[config.mk]
export PLATFORM = ihp-sg13g2
export DESIGN_NAME = ps2_key_event_queue_flat
export DESIGN_NICKNAME = d
export VERILOG_FILES = /design/src/rtl/ps2_key_event_queue_if.sv /design/src/rtl/ps2_key_event_queue.sv /design/src/flat_wrapper.sv
export SDC_FILE = /design/constraint.sdc
export NUM_CORES = 1
export LEC_CHECK = 0
export ABC_AREA = 1
export BUFFER_PORTS_ARGS = -buffer_cell sg13g2_buf_4
export CAP_MARGIN = 20
export CELL_PAD_IN_SITES_DETAIL_PLACEMENT = 1
export CELL_PAD_IN_SITES_GLOBAL_PLACEMENT = 2
export CORE_MARGIN = 20
export CORE_UTILIZATION = 44
export DETAILED_ROUTE_END_ITERATION = 8
export PLACE_DENSITY = 0.95
export SLEW_MARGIN = 20
export SYNTH_ARGS = -nofsm -noshare
export SYNTH_HDL_FRONTEND = slang
export SYNTH_SLANG_ARGS = --single-unit
[constraint.sdc]
create_clock -name clk -period 3.2 [get_ports clk]
set_clock_uncertainty 0.2 [all_clocks]
set_input_delay 0.32 -clock clk [delete_from_list [all_inputs] [get_ports clk]]
set_output_delay 0.32 -clock clk [all_outputs]
set_load 0.02 [all_outputs]
[src/rtl/ps2_key_event_queue_if.sv]
// Key-event bus between the PS/2 scancode source, the event queue and one consumer.
// Handshake: an event moves on a rising clk edge where evt_valid && evt_ready; evt_* hold steady while evt_valid && !evt_ready.
interface ps2_key_event_queue_if #(
  parameter int PTR_W = 3
);
  logic             code_valid;
  logic [7:0]       code;
  logic             evt_valid;
  logic             evt_ready;
  logic [7:0]       evt_code;
  logic             evt_ext;
  logic             evt_break;
  logic [PTR_W:0]   evt_count;
  logic             overflow;
  logic             clear_overflow;

  modport master (
    output code_valid, code, evt_ready, clear_overflow,
    input  evt_valid, evt_code, evt_ext, evt_break, evt_count, overflow
  );

  modport slave (
    input  code_valid, code, evt_ready, clear_overflow,
    output evt_valid, evt_code, evt_ext, evt_break, evt_count, overflow
  );
endinterface

[src/rtl/ps2_key_event_queue.sv]
// Resolves E0/F0 scancode prefixes into key events and queues them in a show-ahead FIFO
// for a single valid/ready consumer.
module ps2_key_event_queue #(
  parameter int DEPTH       = 8,
  parameter int PTR_W       = 3,
  parameter int TIMEOUT_CYC = 200000
) (
  input  logic                 clk,
  input  logic                 reset_n,
  ps2_key_event_queue_if.slave bus,
  output logic [1:0]           fsm_state
);
  localparam int CNT_W = $clog2(TIMEOUT_CYC);

  typedef enum logic [1:0] {
    IDLE     = 2'd0,
    PRE_E0   = 2'd1,
    PRE_F0   = 2'd2,
    PRE_E0F0 = 2'd3
  } state_t;

  state_t           state, state_next;
  logic [CNT_W-1:0] tmo_cnt;
  logic             tmo_hit;
  logic             discard;
  logic             push, pop, full, do_push, drop;
  logic             evt_ext_new, evt_break_new;

  logic [9:0]       mem [DEPTH];
  logic [PTR_W-1:0] wr_ptr, rd_ptr;
  logic [PTR_W:0]   count;
  logic [9:0]       head_hold;
  logic [9:0]       head;

  assign fsm_state = state;
  assign discard   = (bus.code == 8'h00) || (bus.code == 8'hFF) || (bus.code == 8'hAA) ||
                     (bus.code == 8'hFA) || (bus.code == 8'hFE) || (bus.code == 8'hE1);
  assign tmo_hit   = (state != IDLE) && (tmo_cnt == CNT_W'(TIMEOUT_CYC - 1));

  always_ff @(posedge clk or negedge reset_n) begin
    if (!reset_n) state <= IDLE;
    else          state <= state_next;
  end

  // A byte arriving in the expiry cycle takes priority, so it sees the pre-timeout state.
  always_comb begin
    state_next    = state;
    push          = 1'b0;
    evt_ext_new   = (state == PRE_E0) || (state == PRE_E0F0);
    evt_break_new = (state == PRE_F0) || (state == PRE_E0F0);
    if (bus.code_valid) begin
      if (discard) begin
        state_next = IDLE;
      end else if (bus.code == 8'hE0) begin
        case (state)
          IDLE:    state_next = PRE_E0;
          PRE_F0:  state_next = PRE_E0F0;
          default: state_next = state;
        endcase
      end else if (bus.code == 8'hF0) begin
        case (state)
          IDLE:    state_next = PRE_F0;
          PRE_E0:  state_next = PRE_E0F0;
          default: state_next = state;
        endcase
      end else begin
        push       = 1'b1;
        state_next = IDLE;
      end
    end else if (tmo_hit) begin
      state_next = IDLE;
    end
  end

  always_ff @(posedge clk or negedge reset_n) begin
    if (!reset_n)                                         tmo_cnt <= '0;
    else if (bus.code_valid || state == IDLE || tmo_hit)  tmo_cnt <= '0;
    else                                                  tmo_cnt <= tmo_cnt + 1'b1;
  end

  // A full FIFO still accepts a push when the head leaves in the same cycle.
  assign full    = (count == (PTR_W+1)'(DEPTH));
  assign pop     = bus.evt_ready && (count != '0);
  assign do_push = push && (!full || pop);
  assign drop    = push && full && !pop;

  always_ff @(posedge clk) begin
    if (do_push) mem[wr_ptr] <= {evt_break_new, evt_ext_new, bus.code};
  end

  always_ff @(posedge clk or negedge reset_n) begin
    if (!reset_n) begin
      wr_ptr    <= '0;
      rd_ptr    <= '0;
      count     <= '0;
      head_hold <= '0;
    end else begin
      if (do_push) wr_ptr <= wr_ptr + 1'b1;
      if (pop)     rd_ptr <= rd_ptr + 1'b1;
      case ({do_push, pop})
        2'b10:   count <= count + 1'b1;
        2'b01:   count <= count - 1'b1;
        default: count <= count;
      endcase
      if (count != '0) head_hold <= mem[rd_ptr];
    end
  end

  always_ff @(posedge clk or negedge reset_n) begin
    if (!reset_n)                bus.overflow <= 1'b0;
    else if (drop)               bus.overflow <= 1'b1;
    else if (bus.clear_overflow) bus.overflow <= 1'b0;
  end

  // While empty the outputs freeze on the last head shown.
  assign head          = (count != '0) ? mem[rd_ptr] : head_hold;
  assign bus.evt_valid = (count != '0);
  assign bus.evt_count = count;
  assign bus.evt_code  = head[7:0];
  assign bus.evt_ext   = head[8];
  assign bus.evt_break = head[9];
endmodule

[src/flat_wrapper.sv]
// flat-port wrapper written by rule: the top's interface ports become plain ports
module ps2_key_event_queue_flat 
#(
  parameter int DEPTH       = 8,
  parameter int PTR_W       = 3,
  parameter int TIMEOUT_CYC = 200000
)
  (clk, reset_n, fsm_state, bus_code_valid, bus_code, bus_evt_ready, bus_clear_overflow, bus_evt_valid, bus_evt_code, bus_evt_ext, bus_evt_break, bus_evt_count, bus_overflow);
  ps2_key_event_queue_if #(.PTR_W(PTR_W)) bus_i ();
  input  logic clk;
  input  logic reset_n;
  output logic [1:0] fsm_state;
  input wire logic [$bits(bus_i.code_valid)-1:0] bus_code_valid;
  input wire logic [$bits(bus_i.code)-1:0] bus_code;
  input wire logic [$bits(bus_i.evt_ready)-1:0] bus_evt_ready;
  input wire logic [$bits(bus_i.clear_overflow)-1:0] bus_clear_overflow;
  output wire logic [$bits(bus_i.evt_valid)-1:0] bus_evt_valid;
  output wire logic [$bits(bus_i.evt_code)-1:0] bus_evt_code;
  output wire logic [$bits(bus_i.evt_ext)-1:0] bus_evt_ext;
  output wire logic [$bits(bus_i.evt_break)-1:0] bus_evt_break;
  output wire logic [$bits(bus_i.evt_count)-1:0] bus_evt_count;
  output wire logic [$bits(bus_i.overflow)-1:0] bus_overflow;
  assign bus_i.code_valid = bus_code_valid;
  assign bus_i.code = bus_code;
  assign bus_i.evt_ready = bus_evt_ready;
  assign bus_i.clear_overflow = bus_clear_overflow;
  assign bus_evt_valid = bus_i.evt_valid;
  assign bus_evt_code = bus_i.evt_code;
  assign bus_evt_ext = bus_i.evt_ext;
  assign bus_evt_break = bus_i.evt_break;
  assign bus_evt_count = bus_i.evt_count;
  assign bus_overflow = bus_i.overflow;
  ps2_key_event_queue #(.DEPTH(DEPTH), .PTR_W(PTR_W), .TIMEOUT_CYC(TIMEOUT_CYC)) u_core (.clk(clk), .reset_n(reset_n), .bus(bus_i), .fsm_state(fsm_state));
endmodule
* Word-level counts from Yosys, hierarchy flattened
Memory sizes are Yosys's and may differ from the RTL's.
Cells that the tools add are included.
** Word-level totals
- Flip-flop bits (word level) :: 41
- Memory bits (writable) :: 80
- Input bits :: 13
- Output and inout port bits :: 18
- Logic and storage cells :: 72
- Memories kept :: 1
** Cells by class
- Add/sub/neg operators :: 5
- Equality and inequality tests :: 16
- Multiplexer cells :: 18
- Reduce and logical (&&, ||, !) cells :: 25
** Memory list
- u_core.mem :: words 8, width 10, read ports 1, clocked after Yosys merged registers in 0, write ports 1, RTL line ps2_key_event_queue.sv:29 : logic [9:0] mem [DEPTH];
** Operator list (number)
- 8-bit equality test, second input constant :: 7
- 18-bit by 1-bit adder with 18-bit output, second input constant :: 1
- 18-bit equality test, second input constant :: 1
- 18-bit 2-to-1 mux :: 1
- 1-bit logical OR :: 10
- 10-bit 2-to-1 mux :: 1
- 2-bit 2-to-1 mux :: 5
- 8-bit logical NOT :: 1
- 1-bit 2-to-1 mux :: 8
- 2-bit case mux with 2 select lines :: 2
- 4-bit case mux with 2 select lines :: 1
- 2-bit nonzero test :: 4
- 3-bit by 1-bit adder with 3-bit output, second input constant :: 2
- 2-bit equality test, second input constant :: 3
- 6-bit by 3-bit inequality test with 1-bit output, second input constant :: 1
- 1-bit logical AND :: 5
- 5-bit by 3-bit inequality test with 1-bit output, second input constant :: 1
- 4-bit by 1-bit adder with 4-bit output, second input constant :: 1
- 2-bit by 1-bit equality test with 1-bit output, second input constant :: 2
- 4-bit equality test, second input constant :: 1
- 4-bit nonzero test :: 1
- 4-bit by 1-bit subtractor with 4-bit output, second input constant :: 1
- 3-bit AND reduction :: 1
- 1-bit logical NOT :: 2
- 2-bit logical NOT :: 1

* Logic depth before layout (Yosys ltp)
Gate-level depths: netlist of the first run.
- Word-level depth :: 11
- Mapped depth :: 15
- Mapped depth without buffers :: 15

* Worst setup path before layout of the first run
OpenSTA, ideal clock, no wires.
- Path kind :: in2reg
- Start :: in bus_code[1]
- End :: mem u_core.mem[3][9]
- Library setup time :: 128 ps
- Data arrival time :: 1334 ps
- Data required time :: 2872 ps
- Path slack :: 1538 ps
- Cell stages on the path :: 14
- Path buffers :: 2
- Path through :: inv_2 > nand2_1 > nor3_2 > nand2_1 > nand2_1 > nor2_1 > nand2_1 > nor2b_1 > buf_2 > nand2_2 > nor2_1 > nand2_1 > buf_2 > o21ai_1
** On the way
- Word-level cells in the longest chain between the ends :: 11
- Elaborated cells on any way between the ends :: 20
- Those cells by class :: eq/ne: 7; mux: 6; reduce/logical: 7
** Ends and longest elaborated chain
- from (decl) :: RTL line flat_wrapper.sv:14 : input wire logic [$bits(bus_i.code)-1:0] bus_code;
- 8-bit equality test / 8-bit logical NOT (equally long branches) :: RTL line ps2_key_event_queue.sv:36 : assign discard = (bus.code == 8'h00) || (bus.code == 8'hFF) || (bus.code == 8'hAA) ||
- 1-bit logical OR (3 in series) :: RTL line ps2_key_event_queue.sv:36
- 1-bit logical OR (2 in series) :: RTL line ps2_key_event_queue.sv:37 : (bus.code == 8'hFA) || (bus.code == 8'hFE) || (bus.code == 8'hE1);
- 1-bit 2-to-1 mux * :: RTL line ps2_key_event_queue.sv:52 : if (discard) begin
- 1-bit 2-to-1 mux * :: RTL line ps2_key_event_queue.sv:51 : if (bus.code_valid) begin
- 1-bit logical AND * :: RTL line ps2_key_event_queue.sv:84 : assign do_push = push && (!full || pop);
- 1-bit 2-to-1 mux * :: RTL line ps2_key_event_queue.sv:88 : if (do_push) mem[wr_ptr] <= {evt_break_new, evt_ext_new, bus.code};
- 1-bit 2-to-1 mux (implied by the code) * :: RTL line ps2_key_event_queue.sv:88
- to (decl) :: RTL line ps2_key_event_queue.sv:29
Mark *: on every way between the ends. The rest lies on a longest branch, timed or not.

* Worst setup path in the final report of the first run
- Start :: reg u_core.rd_ptr[0]
- End :: out bus_evt_code[7]
** On the way
- Word-level cells in the longest chain between the ends :: 2
** Ends and longest elaborated chain
- from (decl) :: RTL line ps2_key_event_queue.sv:30 : logic [PTR_W-1:0] wr_ptr, rd_ptr;
- from (signal assigned) :: RTL line ps2_key_event_queue.sv:99 : if (pop) rd_ptr <= rd_ptr + 1'b1;
- memory 8 x 10 bit
- 10-bit 2-to-1 mux :: RTL line ps2_key_event_queue.sv:116 : assign head = (count != '0) ? mem[rd_ptr] : head_hold;
- to (decl) :: RTL line flat_wrapper.sv:18 : output wire logic [$bits(bus_i.evt_code)-1:0] bus_evt_code;
Every way passes these cells.

==> out/summary.log, run 1 <==
INFO  finish         fillers=1498
INFO  power_and_ir_drop p_leak=595nW
INFO  die            tap_count=0
INFO  status         result_of_the_run=finished, violations left
INFO  finish         num_antenna_cells=0
INFO  die            core_area=22500µm²
INFO  timing         report.final.slew_viol_count=0
INFO  finish         finalNetCount=837
INFO  worst_setup_path worst_path_class_setup=register to primary output
INFO  clock_network  tritoncts_clock_tree=done
INFO  power_and_ir_drop power.ir.vdd_worst=0.00583V
INFO  logic_synthesis yosys_warnings=1
INFO  timing         max_fanout_violation_count=1
INFO  route          avgViaCountPerCell=5.89
INFO  clock_network  clk_latency=0.37ns
INFO  logic_synthesis synthCells=648
INFO  worst_setup_path worstPathArrival=1.90ns
INFO  grt            first_global_vias=5282
INFO  logic_synthesis synth.yosys.seq_area_share=57.5%
INFO  route          drt_first_iter_violations=211
INFO  logic_synthesis netlist.top_cell.by_area=sg13g2_dfrbpq_1
INFO  die            num_io_pins=31
INFO  worst_setup_path timing.critical_path.required=2.68ns
INFO  die            design.die.area=37300µm²
INFO  grt            grt_pass1_wl=35300µm
INFO  route          post-route-drc-count=0
INFO  power_and_ir_drop switching_power=1.70mW
INFO  timing         worst_pin_slew=0.439ns
INFO  logic_synthesis synth.avg_cell_area=15.9µm²
INFO  timing         setup_tns=0ns
INFO  power_and_ir_drop seqPwrFrac=46.1%
INFO  finish         postLayoutCellArea=13000µm²
INFO  route          drtPass1Iterations=4
INFO  clock_network  cts_made_buffers=49
INFO  place          detailed_place.area=11400µm²
INFO  die            die_y=193µm
INFO  die            initial_utilization=45.8%
INFO  finish         layout.area.seq=5930µm²
INFO  power_and_ir_drop clockPowerShare=31.4%
INFO  route          drt-total-wl=22100µm
INFO  clock_network  path_clk_slew=0.02ns
INFO  clock_network  cts_max_path_buffers=3
INFO  status         violations=fanout limit
INFO  clock_network  cts_resized=0
INFO  power_and_ir_drop power_per_cell_area=508nW/µm²
INFO  power_and_ir_drop internal_power=4.89mW
INFO  finish         areaGrowthSynthToFinish=26.0%
INFO  logic_synthesis synth_area_leaders=sg13g2_dfrbpq_1 57%, sg13g2_nand2_1 9.2%, sg13g2_o21ai_1 9.2%
INFO  finish         final_cell_mix=130 x sg13g2_nand2_1, 121 x sg13g2_dfrbpq_1, 104 x sg13g2_o21ai_1, 80 x sg13g2_tiehi, 56 x sg13g2_inv_1
INFO  logic_synthesis synth_ff_type=sg13g2_dfrbpq_1
INFO  die            die_x=193µm
INFO  timing         final_worst_path_period_share=75.5%
INFO  grt            grtUsageTotal=8.31%
INFO  power_and_ir_drop share_comb_of_total_power=22.5%
INFO  timing         rsz0062_at_grt=false
INFO  timing         hold_ws=0.0364ns
INFO  timing         maxClockFrequency=414MHz
INFO  timing         final-hold-violation-count=0
INFO  timing         final.min_clock_period=2.42ns
INFO  route          route.vias.total=4882
INFO  timing         timing.slew.headroom=82.5%
INFO  route          routed_wire_length_per_instance=26.6µm
INFO  flow_run       max_cap_viol_count=0
INFO  route          route.antenna.remaining_nets=0
INFO  timing         final_count_of_negative_setup_slack_endpoints=0
INFO  logic_synthesis netlist_area=10300µm²
INFO  worst_setup_path worst_setup_path_start_kind=register
INFO  power_and_ir_drop power_switching_share=25.8%
INFO  finish         final_common_cell=sg13g2_nand2_1
INFO  worst_setup_path critPathMaxFanout=8
INFO  finish         multiInputGateArea=3810µm²
INFO  logic_synthesis postSynthRegisterBits=121
INFO  grt            antenna_found_initial=0
INFO  finish         drive_above_1_share=10.9%
INFO  grt            global_route.overflow_total=0
INFO  place          gp_congestion=0.518
INFO  place          io_buffer_count=30
INFO  die            standard_cell_row_count=39
INFO  clock_network  cts.sink_count=121
INFO  worst_setup_path worstSetupEndpointType=primary output
INFO  place          hpwlAfterDp=16100µm
INFO  grt            largest_net_degree_at_the_start_of_global_routing=17
INFO  logic_synthesis synth_top_area_share=57.5%
INFO  logic_synthesis yosys.cell_types.count=25
INFO  worst_hold_path hold_path_class=input pin to register
INFO  clock_network  cts_root_buffer=sg13g2_buf_8
INFO  clock_network  htree_levels=5
## cell usage after synthesis, types with 2 or more instances
cell / count
sg13g2_nand2_1: 130
sg13g2_nand2b_1: 31
sg13g2_buf_2: 7
sg13g2_o21ai_1: 104
sg13g2_dfrbpq_1: 121
sg13g2_inv_1: 49
sg13g2_xnor2_1: 9
sg13g2_nand4_1: 6
sg13g2_a21oi_1: 22
sg13g2_nor2_1: 43
sg13g2_nand2_2: 2
sg13g2_nand3_1: 47
sg13g2_inv_2: 3
sg13g2_nor3_1: 17
sg13g2_buf_1: 29
sg13g2_nand3b_1: 2
sg13g2_nor2b_1: 5
sg13g2_nor4_1: 3
sg13g2_nor3_2: 4
sg13g2_a22oi_1: 5
sg13g2_a221oi_1: 5
## worst paths after layout
kind,from,endpoint,slack [ns],depth (start not counted)
min reg2reg,u_core.mem[4][1],u_core.mem[4][1],0.09,2
max in group asynchronous,reset_n,u_core.tmo_cnt[1],1.93,4
max reg2reg,u_core.bus.evt_count[0],u_core.mem[3][3],1.23,8
max,u_core.rd_ptr[0],bus_evt_code[7],0.78,8
min in group asynchronous,reset_n,u_core.tmo_cnt[17],0.34,2
min,bus_code_valid,u_core.fsm_state[1],0.04,5
## layout make-up
type / instances / area share, %
timing repair buffer: 82 / 6.47
clock buffer: 49 / 11.6
sequential: 121 / 45.6
multi-input combinational: 438 / 29.4
clock inverter: 7 / 0.293
tie: 80 / 4.47
inverter: 52 / 2.22
## critical path, cell delays in order (launching register included)
cell and delay [ns]:
sg13g2_dfrbpq_1 0.19, sg13g2_buf_1 0.14, sg13g2_nor2_1 0.30, sg13g2_buf_1 0.25, sg13g2_a21oi_1 0.11, sg13g2_nand3_1 0.07, sg13g2_nand3_1 0.19, sg13g2_o21ai_1 0.13
sg13g2_buf_4 0.15
## kinds of logic after synthesis
| kind of cell | Yosys count | synth area share [%] |
|---|---|---|
| and+or+nand+nor | 293 | 23.4 |
| AOI/OAI and AO/OA | 136 | 12.3 |
| DFF | 121 | 57.5 |
| buffers and inverters | 88 | 5.45 |
| xor gates and xnor gates | 9 | 1.27 |
| other | 1 | 0.0704 |
## power groups by stage
stage | Sequential [mW] | Combinational, mW | Clock [mW]
CTS | 3.04 | 1.49 | 2.09
detailed placement | 3.05 | 1.47 | 0
finish | 3.04 | 1.48 | 2.07
floorplan | 2.98 | 0.927 | 0
global placement | 3.03 | 1.41 | 0
global route | 3.08 | 1.66 | 2.17
## routing by layer
metal / up-vias / wire [µm] / global-route usage [%]
Metal3: 93 / 9530 / 13.1
Metal1: 2513 / - / -
Metal4: 0 / 491 / 0.109
Metal2: 2276 / 12000 / 20.8
Metal5: - / 0 / 0
## through the flow
stage / cells / worst slack, ns / power [mW] / utilization (%)
2_1_floorplan: 727 / 1.54 / 3.91 / -
3_3_place_gp: 770 / 0.971 / 4.44 / 50.7
3_5_place_dp: 770 / 0.796 / 4.52 / 50.7
4_1_cts: 829 / 0.765 / 6.62 / 57.7
5_1_grt: 829 / 0.610 / 6.91 / 57.7
6_report: 829 / 0.785 / 6.59 / 57.7
## registers in the layout (all words and copies together), names as in the netlist
register / cells
u_core.bus.evt_count: 4
u_core.bus.overflow: 1
u_core.fsm_state: 2
u_core.head_hold: 10
u_core.mem: 80
u_core.rd_ptr: 3
u_core.tmo_cnt: 18
u_core.wr_ptr: 3
## what timing repair did
item                                   4_1_cts  5_1_grt
hold buffers                                 3        0
endpoints found under the hold margin        6        0
setup buffers                                0        0
setup endpoints to repair                    0        0
(Power assumes the default switching activity.)
==> inputs of run 2 (changes only) <==
CORE_UTILIZATION = 37   (was 44)
PLACE_DENSITY = 0.85   (was 0.95)
clock period = 2 ns   (was 3.2 ns; I/O delays follow)
==> out/summary.log, run 2 (same netlist as run 1, synthesis figures left out) <==
INFO  clock_network  cts_made_buffers=49 [unchanged]
INFO  route          route.vias.total=4884 [+0.041%]
INFO  finish         fillers=1852 [+24%]
INFO  worst_hold_path hold_depth=6 [+1]
INFO  worst_setup_path worst_path_class_setup=register to primary output
INFO  power_and_ir_drop power.ir.vdd_worst=0.0145V [+150%]
INFO  grt            global_route.overflow_total=0 [unchanged]
INFO  timing         maxClockFrequency=525MHz
INFO  finish         largest_reg_flops=80 [unchanged]
INFO  timing         final_count_of_negative_setup_slack_endpoints=0 [unchanged]
INFO  route          max_used_layer=Metal4
INFO  route          dr_wl_metal3=9860µm [+3.5%]
INFO  die            num_io_pins=31 [unchanged]
INFO  finish         fin_util=49.0% [-8.7 points]
INFO  grt            antenna_found_initial=0 [unchanged]
INFO  route          route.antenna.remaining_nets=0 [unchanged]
INFO  grt            first_global_vias=5313 [+0.59%]
INFO  place          io_buffer_count=30 [unchanged]
INFO  timing         max_fanout_violation_count=1 [unchanged]
INFO  clock_network  clk_latency=0.37ns [about the same]
INFO  place          gp_congestion=0.488 [-5.8%]
INFO  finish         final_common_cell=sg13g2_nand2_1
INFO  finish         drive_above_1_share=13.8% [+3.0 points]
INFO  clock_network  cts_root_buffer=sg13g2_buf_8
INFO  grt            grt_pass1_wl=35100µm [-0.61%]
INFO  worst_setup_path cp-startpoint=u_core.rd_ptr[0]
INFO  die            die_x=207µm [+7.2%]
INFO  power_and_ir_drop power_per_cell_area=802nW/µm² [+58%]
INFO  clock_network  cts_max_path_buffers=3 [unchanged]
INFO  finish         top_regs=u_core.mem (80), u_core.tmo_cnt (18), u_core.head_hold (10)
INFO  worst_hold_path min_to=u_core.fsm_state[0]
INFO  timing         final.min_clock_period=1.91ns
INFO  worst_setup_path timing.critical_path.required=1.60ns [-1.08 ns]
INFO  route          routed_wire_length_per_instance=26.4µm [-0.80%]
INFO  die            tap_count=0 [unchanged]
INFO  route          drt-total-wl=22500µm [+1.9%]
INFO  finish         areaGrowthSynthToFinish=28.8%
INFO  clock_network  htree_levels=5 [unchanged]
INFO  clock_network  tritoncts_clock_tree=done
INFO  finish         final-instance-count-excl-fill=852 [+2.8%]
INFO  timing         rsz0062_at_grt=true
INFO  worst_setup_path worst_r2r_path_depth=10 [+2]
INFO  grt            grtUsageTotal=7.21% [-1.1 points]
INFO  worst_hold_path hold_path_class=input pin to register
INFO  status         violations=fanout limit
INFO  worst_setup_path crit_path_max_incr_delay=0.24ns [-0.06 ns]
INFO  route          drt_first_iter_violations=215 [+1.9%]
INFO  finish         num_antenna_cells=0 [unchanged]
INFO  die            standard_cell_row_count=43 [+10%]
INFO  worst_setup_path critical-path-top-delay-family=buffers and inverters
INFO  flow_run       max_cap_viol_count=0 [unchanged]
INFO  timing         timing.slew.headroom=87.7% [+5.2 points]
INFO  worst_hold_path timing.hold.worst.start=bus_code[3]
INFO  route          wl_metal2=12200µm [+1.1%]
INFO  route          metal4_routed_wirelength=452µm [-7.9%]
INFO  worst_setup_path path_cells=inv_2 -> buf_2 -> nand2b_1 -> nand3_1 -> nand3_1 -> nand3_1 -> o21ai_1 -> buf_4
INFO  worst_setup_path crit_top_cell=sg13g2_nand3_1
INFO  worst_setup_path slowest_cell_on_the_critical_path=sg13g2_dfrbpq_2
INFO  grt            largest_net_degree_at_the_start_of_global_routing=17 [unchanged]
INFO  route          drtPass1Iterations=4 [unchanged]
INFO  timing         final-hold-violation-count=0 [unchanged]
INFO  finish         final_cell_mix=128 x sg13g2_nand2_1, 120 x sg13g2_dfrbpq_1, 104 x sg13g2_o21ai_1, 80 x sg13g2_tiehi, 53 x sg13g2_inv_1
INFO  worst_setup_path regToRegSetupSlack=0.12ns [-1.11 ns]
INFO  route          avgViaCountPerCell=5.73 [-2.7%]
INFO  clock_network  path_clk_slew=0.02ns [about the same]
INFO  route          post-route-drc-count=0 [unchanged]
INFO  finish         finalNetCount=860 [+2.7%]
INFO  timing         worst_pin_slew=0.308ns [-0.131 ns]
INFO  worst_setup_path worstPathArrival=1.51ns [-0.39 ns]
INFO  power_and_ir_drop p_leak=863nW [+45%]
INFO  worst_setup_path worstSetupEndpointType=primary output
INFO  timing         hold_ws=0.0444ns [+0.00794 ns]
INFO  die            design.die.area=42800µm² [+15%]
INFO  place          hpwlAfterDp=16400µm [+1.9%]
INFO  status         result_of_the_run=finished, violations left
INFO  timing         report.final.slew_viol_count=0 [unchanged]
INFO  timing         final_critical_path_setup_slack=0.0936ns [-0.691 ns]
INFO  worst_setup_path regToRegEndpoint=u_core.tmo_cnt[17]
INFO  place          dp_slack=-0.0209ns [-0.817 ns]
INFO  worst_setup_path critPathMaxFanout=8 [unchanged]
INFO  clock_network  cts.sink_count=121 [unchanged]
INFO  worst_setup_path worst_r2r_startpoint=u_core.tmo_cnt[0]
INFO  die            die_y=207µm [+7.2%]
INFO  place          number_of_cells_in_the_design_after_placement=784 [+1.8%]
INFO  worst_setup_path worst_setup_path_start_kind=register
INFO  die            core_area=27100µm² [+20%]
INFO  die            initial_utilization=38.1% [-7.7 points]
INFO  finish         top_register=u_core.mem
INFO  timing         final_worst_path_period_share=95.3%
INFO  worst_setup_path critical_path.n_buffers_inverters=3 [unchanged]
-- run 2: cell types whose count changed in the layout (fill, tap and decap cells not counted), sizes merged --
cell	before	now
buf	128	149
dlygate4sd3	3	5
-- run 2: how the worst max path moves through the flow --
stage                               to  slack, ns  cells past startpoint
detailed placement    u_core.mem[1][7]      -0.02                     13
finish                 bus_evt_code[7]       0.09                      8
global placement      u_core.mem[1][7]       0.08                     13
global route           bus_evt_code[7]      -0.05                      8
CTS                    bus_evt_code[7]       0.01                      8
floorplan           u_core.tmo_cnt[17]       0.43                      9
-- run 2: power breakdown --
group / total (mW) / internal, mW / switching [mW]
logic: 2.45 / 0.991 / 1.46
registers: 4.86 / 4.53 / 0.328
clock network: 3.34 / 2.38 / 0.958
total: 10.6 / 7.90 / 2.75
-- run 2: what timing repair did --
action,in CTS,in global routing
cloned,0,0
hold endpoints to repair,14,0
resized for setup,8,5
setup buffers,2,6
endpoints found under the setup margin,9,26
pin swaps,1,2
hold buffers,5,0
-- run 2: tightest hold or removal path: stages --
cell,delay (ns)
sg13g2_buf_4,0.08
sg13g2_nor3_2,0.05
sg13g2_nand2_1,0.06
sg13g2_a21oi_1,0.08
sg13g2_nor2_1,0.07
sg13g2_a21oi_1,0.04
-- run 2: stage by stage --
stage	total power, mW	area [µm²]	TNS (ns)
2_1_floorplan	6.25	10900	0
3_3_place_gp	7.19	11500	0
3_5_place_dp	7.29	11500	-0.0325
4_1_cts	10.7	13200	0
5_1_grt	11.2	13300	-0.116
6_report	10.6	13300	0
-- run 2: per-layer routing --
| layer | up-vias | track usage (%) |
|---|---|---|
| Metal1 | 2566 | - |
| Metal2 | 2248 | 17.6 |
| Metal3 | 70 | 11.9 |
| Metal4 | 0 | 0 |
| Metal5 | - | 0 |
-- run 2: layout make-up --
type,instances,area (µm²),share of cell area [%]
tie,80,581,4.37
multi-input combinational,438,3820,28.8
clock inverter,7,38.1,0.287
timing repair buffer,105,1110,8.34
inverter,52,294,2.21
sequential,121,5930,44.7
clock buffer,49,1500,11.3
==> inputs of run 3 (changes only) <==
CORE_UTILIZATION = 40   (was 37)
PLACE_DENSITY = 0.88   (was 0.85)
clock period = 2.15 ns   (was 2 ns; I/O delays follow)
==> out/summary.log, run 3 (same netlist as run 1, synthesis figures left out) <==
INFO  timing         final.min_clock_period=2.02ns
INFO  place          io_buffer_count=30 [unchanged]
INFO  clock_network  cts_max_path_buffers=3 [unchanged]
INFO  finish         areaGrowthSynthToFinish=27.9%
INFO  worst_setup_path worst_setup_path_start_kind=input pin
INFO  power_and_ir_drop power.ir.vdd_worst=0.0122V [-16%]
INFO  finish         drive_above_1_share=13.5% [-0.33 points]
INFO  clock_network  cts.sink_count=121 [unchanged]
INFO  die            design.die.area=40200µm² [-6.1%]
INFO  die            die_y=201µm [-3.1%]
INFO  route          routed_wire_length_per_instance=26.4µm [about the same]
INFO  timing         final_worst_path_period_share=93.8%
INFO  route          drtPass1Iterations=4 [unchanged]
INFO  route          route.antenna.remaining_nets=0 [unchanged]
INFO  grt            grt_pass1_wl=35200µm [+0.37%]
INFO  finish         num_antenna_cells=0 [unchanged]
INFO  worst_setup_path worst_r2r_path_depth=9 [-1]
INFO  route          route.vias.total=4877 [-0.14%]
INFO  clock_network  clk_latency=0.37ns [about the same]
INFO  die            core_area=24800µm² [-8.2%]
INFO  power_and_ir_drop power_per_cell_area=750nW/µm² [-6.4%]
INFO  status         violations=fanout limit
INFO  die            die_x=201µm [-3.1%]
INFO  worst_setup_path worstPathArrival=2.04ns [+0.53 ns]
INFO  timing         setup_tns=0ns [unchanged]
INFO  timing         final-hold-violation-count=0 [unchanged]
INFO  grt            first_global_vias=5273 [-0.75%]
INFO  die            num_io_pins=31 [unchanged]
INFO  place          dp_slack=-0.00767ns [+0.0132 ns]
INFO  clock_network  cts_root_buffer=sg13g2_buf_8
INFO  grt            grtUsageTotal=7.69% [+0.48 points]
INFO  grt            antenna_found_initial=0 [unchanged]
INFO  place          hpwlAfterDp=16200µm [-1.2%]
INFO  finish         finalNetCount=851 [-1.0%]
INFO  timing         max_fanout_violation_count=1 [unchanged]
INFO  worst_setup_path critPathMaxFanout=8 [unchanged]
INFO  worst_hold_path hold_path_class=input pin to register
INFO  timing         maxClockFrequency=496MHz
INFO  grt            largest_net_degree_at_the_start_of_global_routing=17 [unchanged]
INFO  route          drt-total-wl=22200µm [-1.1%]
INFO  timing         report.final.slew_viol_count=0 [unchanged]
INFO  place          gp_congestion=0.499 [+2.2%]
INFO  clock_network  htree_levels=5 [unchanged]
INFO  finish         largest_reg_flops=80 [unchanged]
INFO  die            tap_count=0 [unchanged]
INFO  finish         top_regs=u_core.mem (80), u_core.tmo_cnt (18), u_core.head_hold (10)
INFO  grt            global_route.overflow_total=0 [unchanged]
INFO  finish         final_common_cell=sg13g2_nand2_1
INFO  worst_setup_path worstSetupEndpointType=register
INFO  finish         final_cell_mix=130 x sg13g2_nand2_1, 121 x sg13g2_dfrbpq_1, 104 x sg13g2_o21ai_1, 80 x sg13g2_tiehi, 54 x sg13g2_inv_1
INFO  timing         final_count_of_negative_setup_slack_endpoints=0 [unchanged]
INFO  flow_run       max_cap_viol_count=0 [unchanged]
INFO  worst_setup_path worst_path_class_setup=input pin to register
INFO  timing         rsz0062_at_grt=true
INFO  timing         timing.slew.headroom=85.5% [-2.2 points]
INFO  worst_hold_path hold_depth=6 [unchanged]
INFO  timing         worst_pin_slew=0.363ns [+0.0555 ns]
INFO  route          post-route-drc-count=0 [unchanged]
INFO  worst_setup_path timing.critical_path.required=2.17ns [+0.57 ns]
INFO  route          drt_first_iter_violations=127 [-41%]
INFO  route          avgViaCountPerCell=5.79 [+0.92%]
INFO  clock_network  path_clk_slew=0.02ns [about the same]
INFO  power_and_ir_drop p_leak=730nW [-15%]
INFO  die            standard_cell_row_count=41 [-4.7%]
INFO  die            initial_utilization=41.5% [+3.4 points]
INFO  timing         final_critical_path_setup_slack=0.133ns [+0.0395 ns]
INFO  clock_network  tritoncts_clock_tree=done
INFO  clock_network  cts_made_buffers=49 [unchanged]
INFO  finish         top_register=u_core.mem
INFO  finish         fillers=1671 [-9.8%]
INFO  status         result_of_the_run=finished, violations left
==> run 3: timing repair <==
item,CTS,global route
setup buffers,0,3
resized for setup,3,14
hold endpoints to repair,11,0
setup endpoints to repair,5,70
hold buffers,5,0
pin swaps,0,2
==> run 3: metrics by stage <==
stage          hold slack [ns]  instance area, µm²  cells  util (%)  power (mW)
6_report                0.0317               13200    843      53.1        9.90
5_1_grt                 0.0293               13200    843      53.1        10.4
4_1_cts                 0.0189               13100    840      52.9        9.92
3_5_place_dp            0.0807               11500    779      46.3        6.77
2_1_floorplan           0.0579               10900    727         -        5.82
3_3_place_gp            0.0708               11500    779      46.3        6.67
==> run 3: worst paths after layout <==
kind / endpoint / slack, ns / startpoint
setup / recovery: u_core.mem[3][7] / 0.13 / bus_code_valid
hold / removal: u_core.fsm_state[1] / 0.03 / bus_code[3]
setup reg to reg: u_core.tmo_cnt[17] / 0.29 / u_core.tmo_cnt[0]
hold reg to reg: u_core.mem[0][3] / 0.09 / u_core.mem[0][3]
max in group asynchronous: u_core.bus.evt_count[0] / 1.00 / reset_n
min in group asynchronous: u_core.tmo_cnt[4] / 0.24 / reset_n
==> run 3: metal layers <==
layer	routed length, µm	part of all wire [%]	GRT usage (%)	up-vias
Metal2	12000	54	19.0	2276
Metal3	9720	44	12.3	63
Metal1	-	-	-	2538
Metal4	483	2.2	0.178	0
Metal5	0	0	0	-
==> run 3: cell type report <==
cell class / count / area (µm²) / share of cell area, %
clock buffer: 49 / 1500 / 11.4
multi-input combinational: 438 / 3820 / 29.0
sequential: 121 / 5930 / 44.9
clock inverter: 7 / 38.1 / 0.289
timing repair buffer: 96 / 1030 / 7.79
inverter: 52 / 292 / 2.21
tie: 80 / 581 / 4.40
==> run 3: critical path, cell delays in order <==
cell and delay, ns:
sg13g2_dlygate4sd3_1 0.36, sg13g2_buf_4 0.10, sg13g2_inv_1 0.05, sg13g2_a21oi_1 0.07, sg13g2_nand2_1 0.07, sg13g2_nor2_1 0.06, sg13g2_nand2_1 0.17, sg13g2_nor2b_2 0.17
sg13g2_nand2_2 0.09, sg13g2_nor2_1 0.16, sg13g2_nand2_1 0.20, sg13g2_buf_1 0.19, sg13g2_o21ai_1 0.14
==> run 3: power by group <==
group	switching [mW]	internal [mW]
Clock	0.880	2.21
Combinational	1.36	0.922
Sequential	0.316	4.21
Total	2.55	7.34
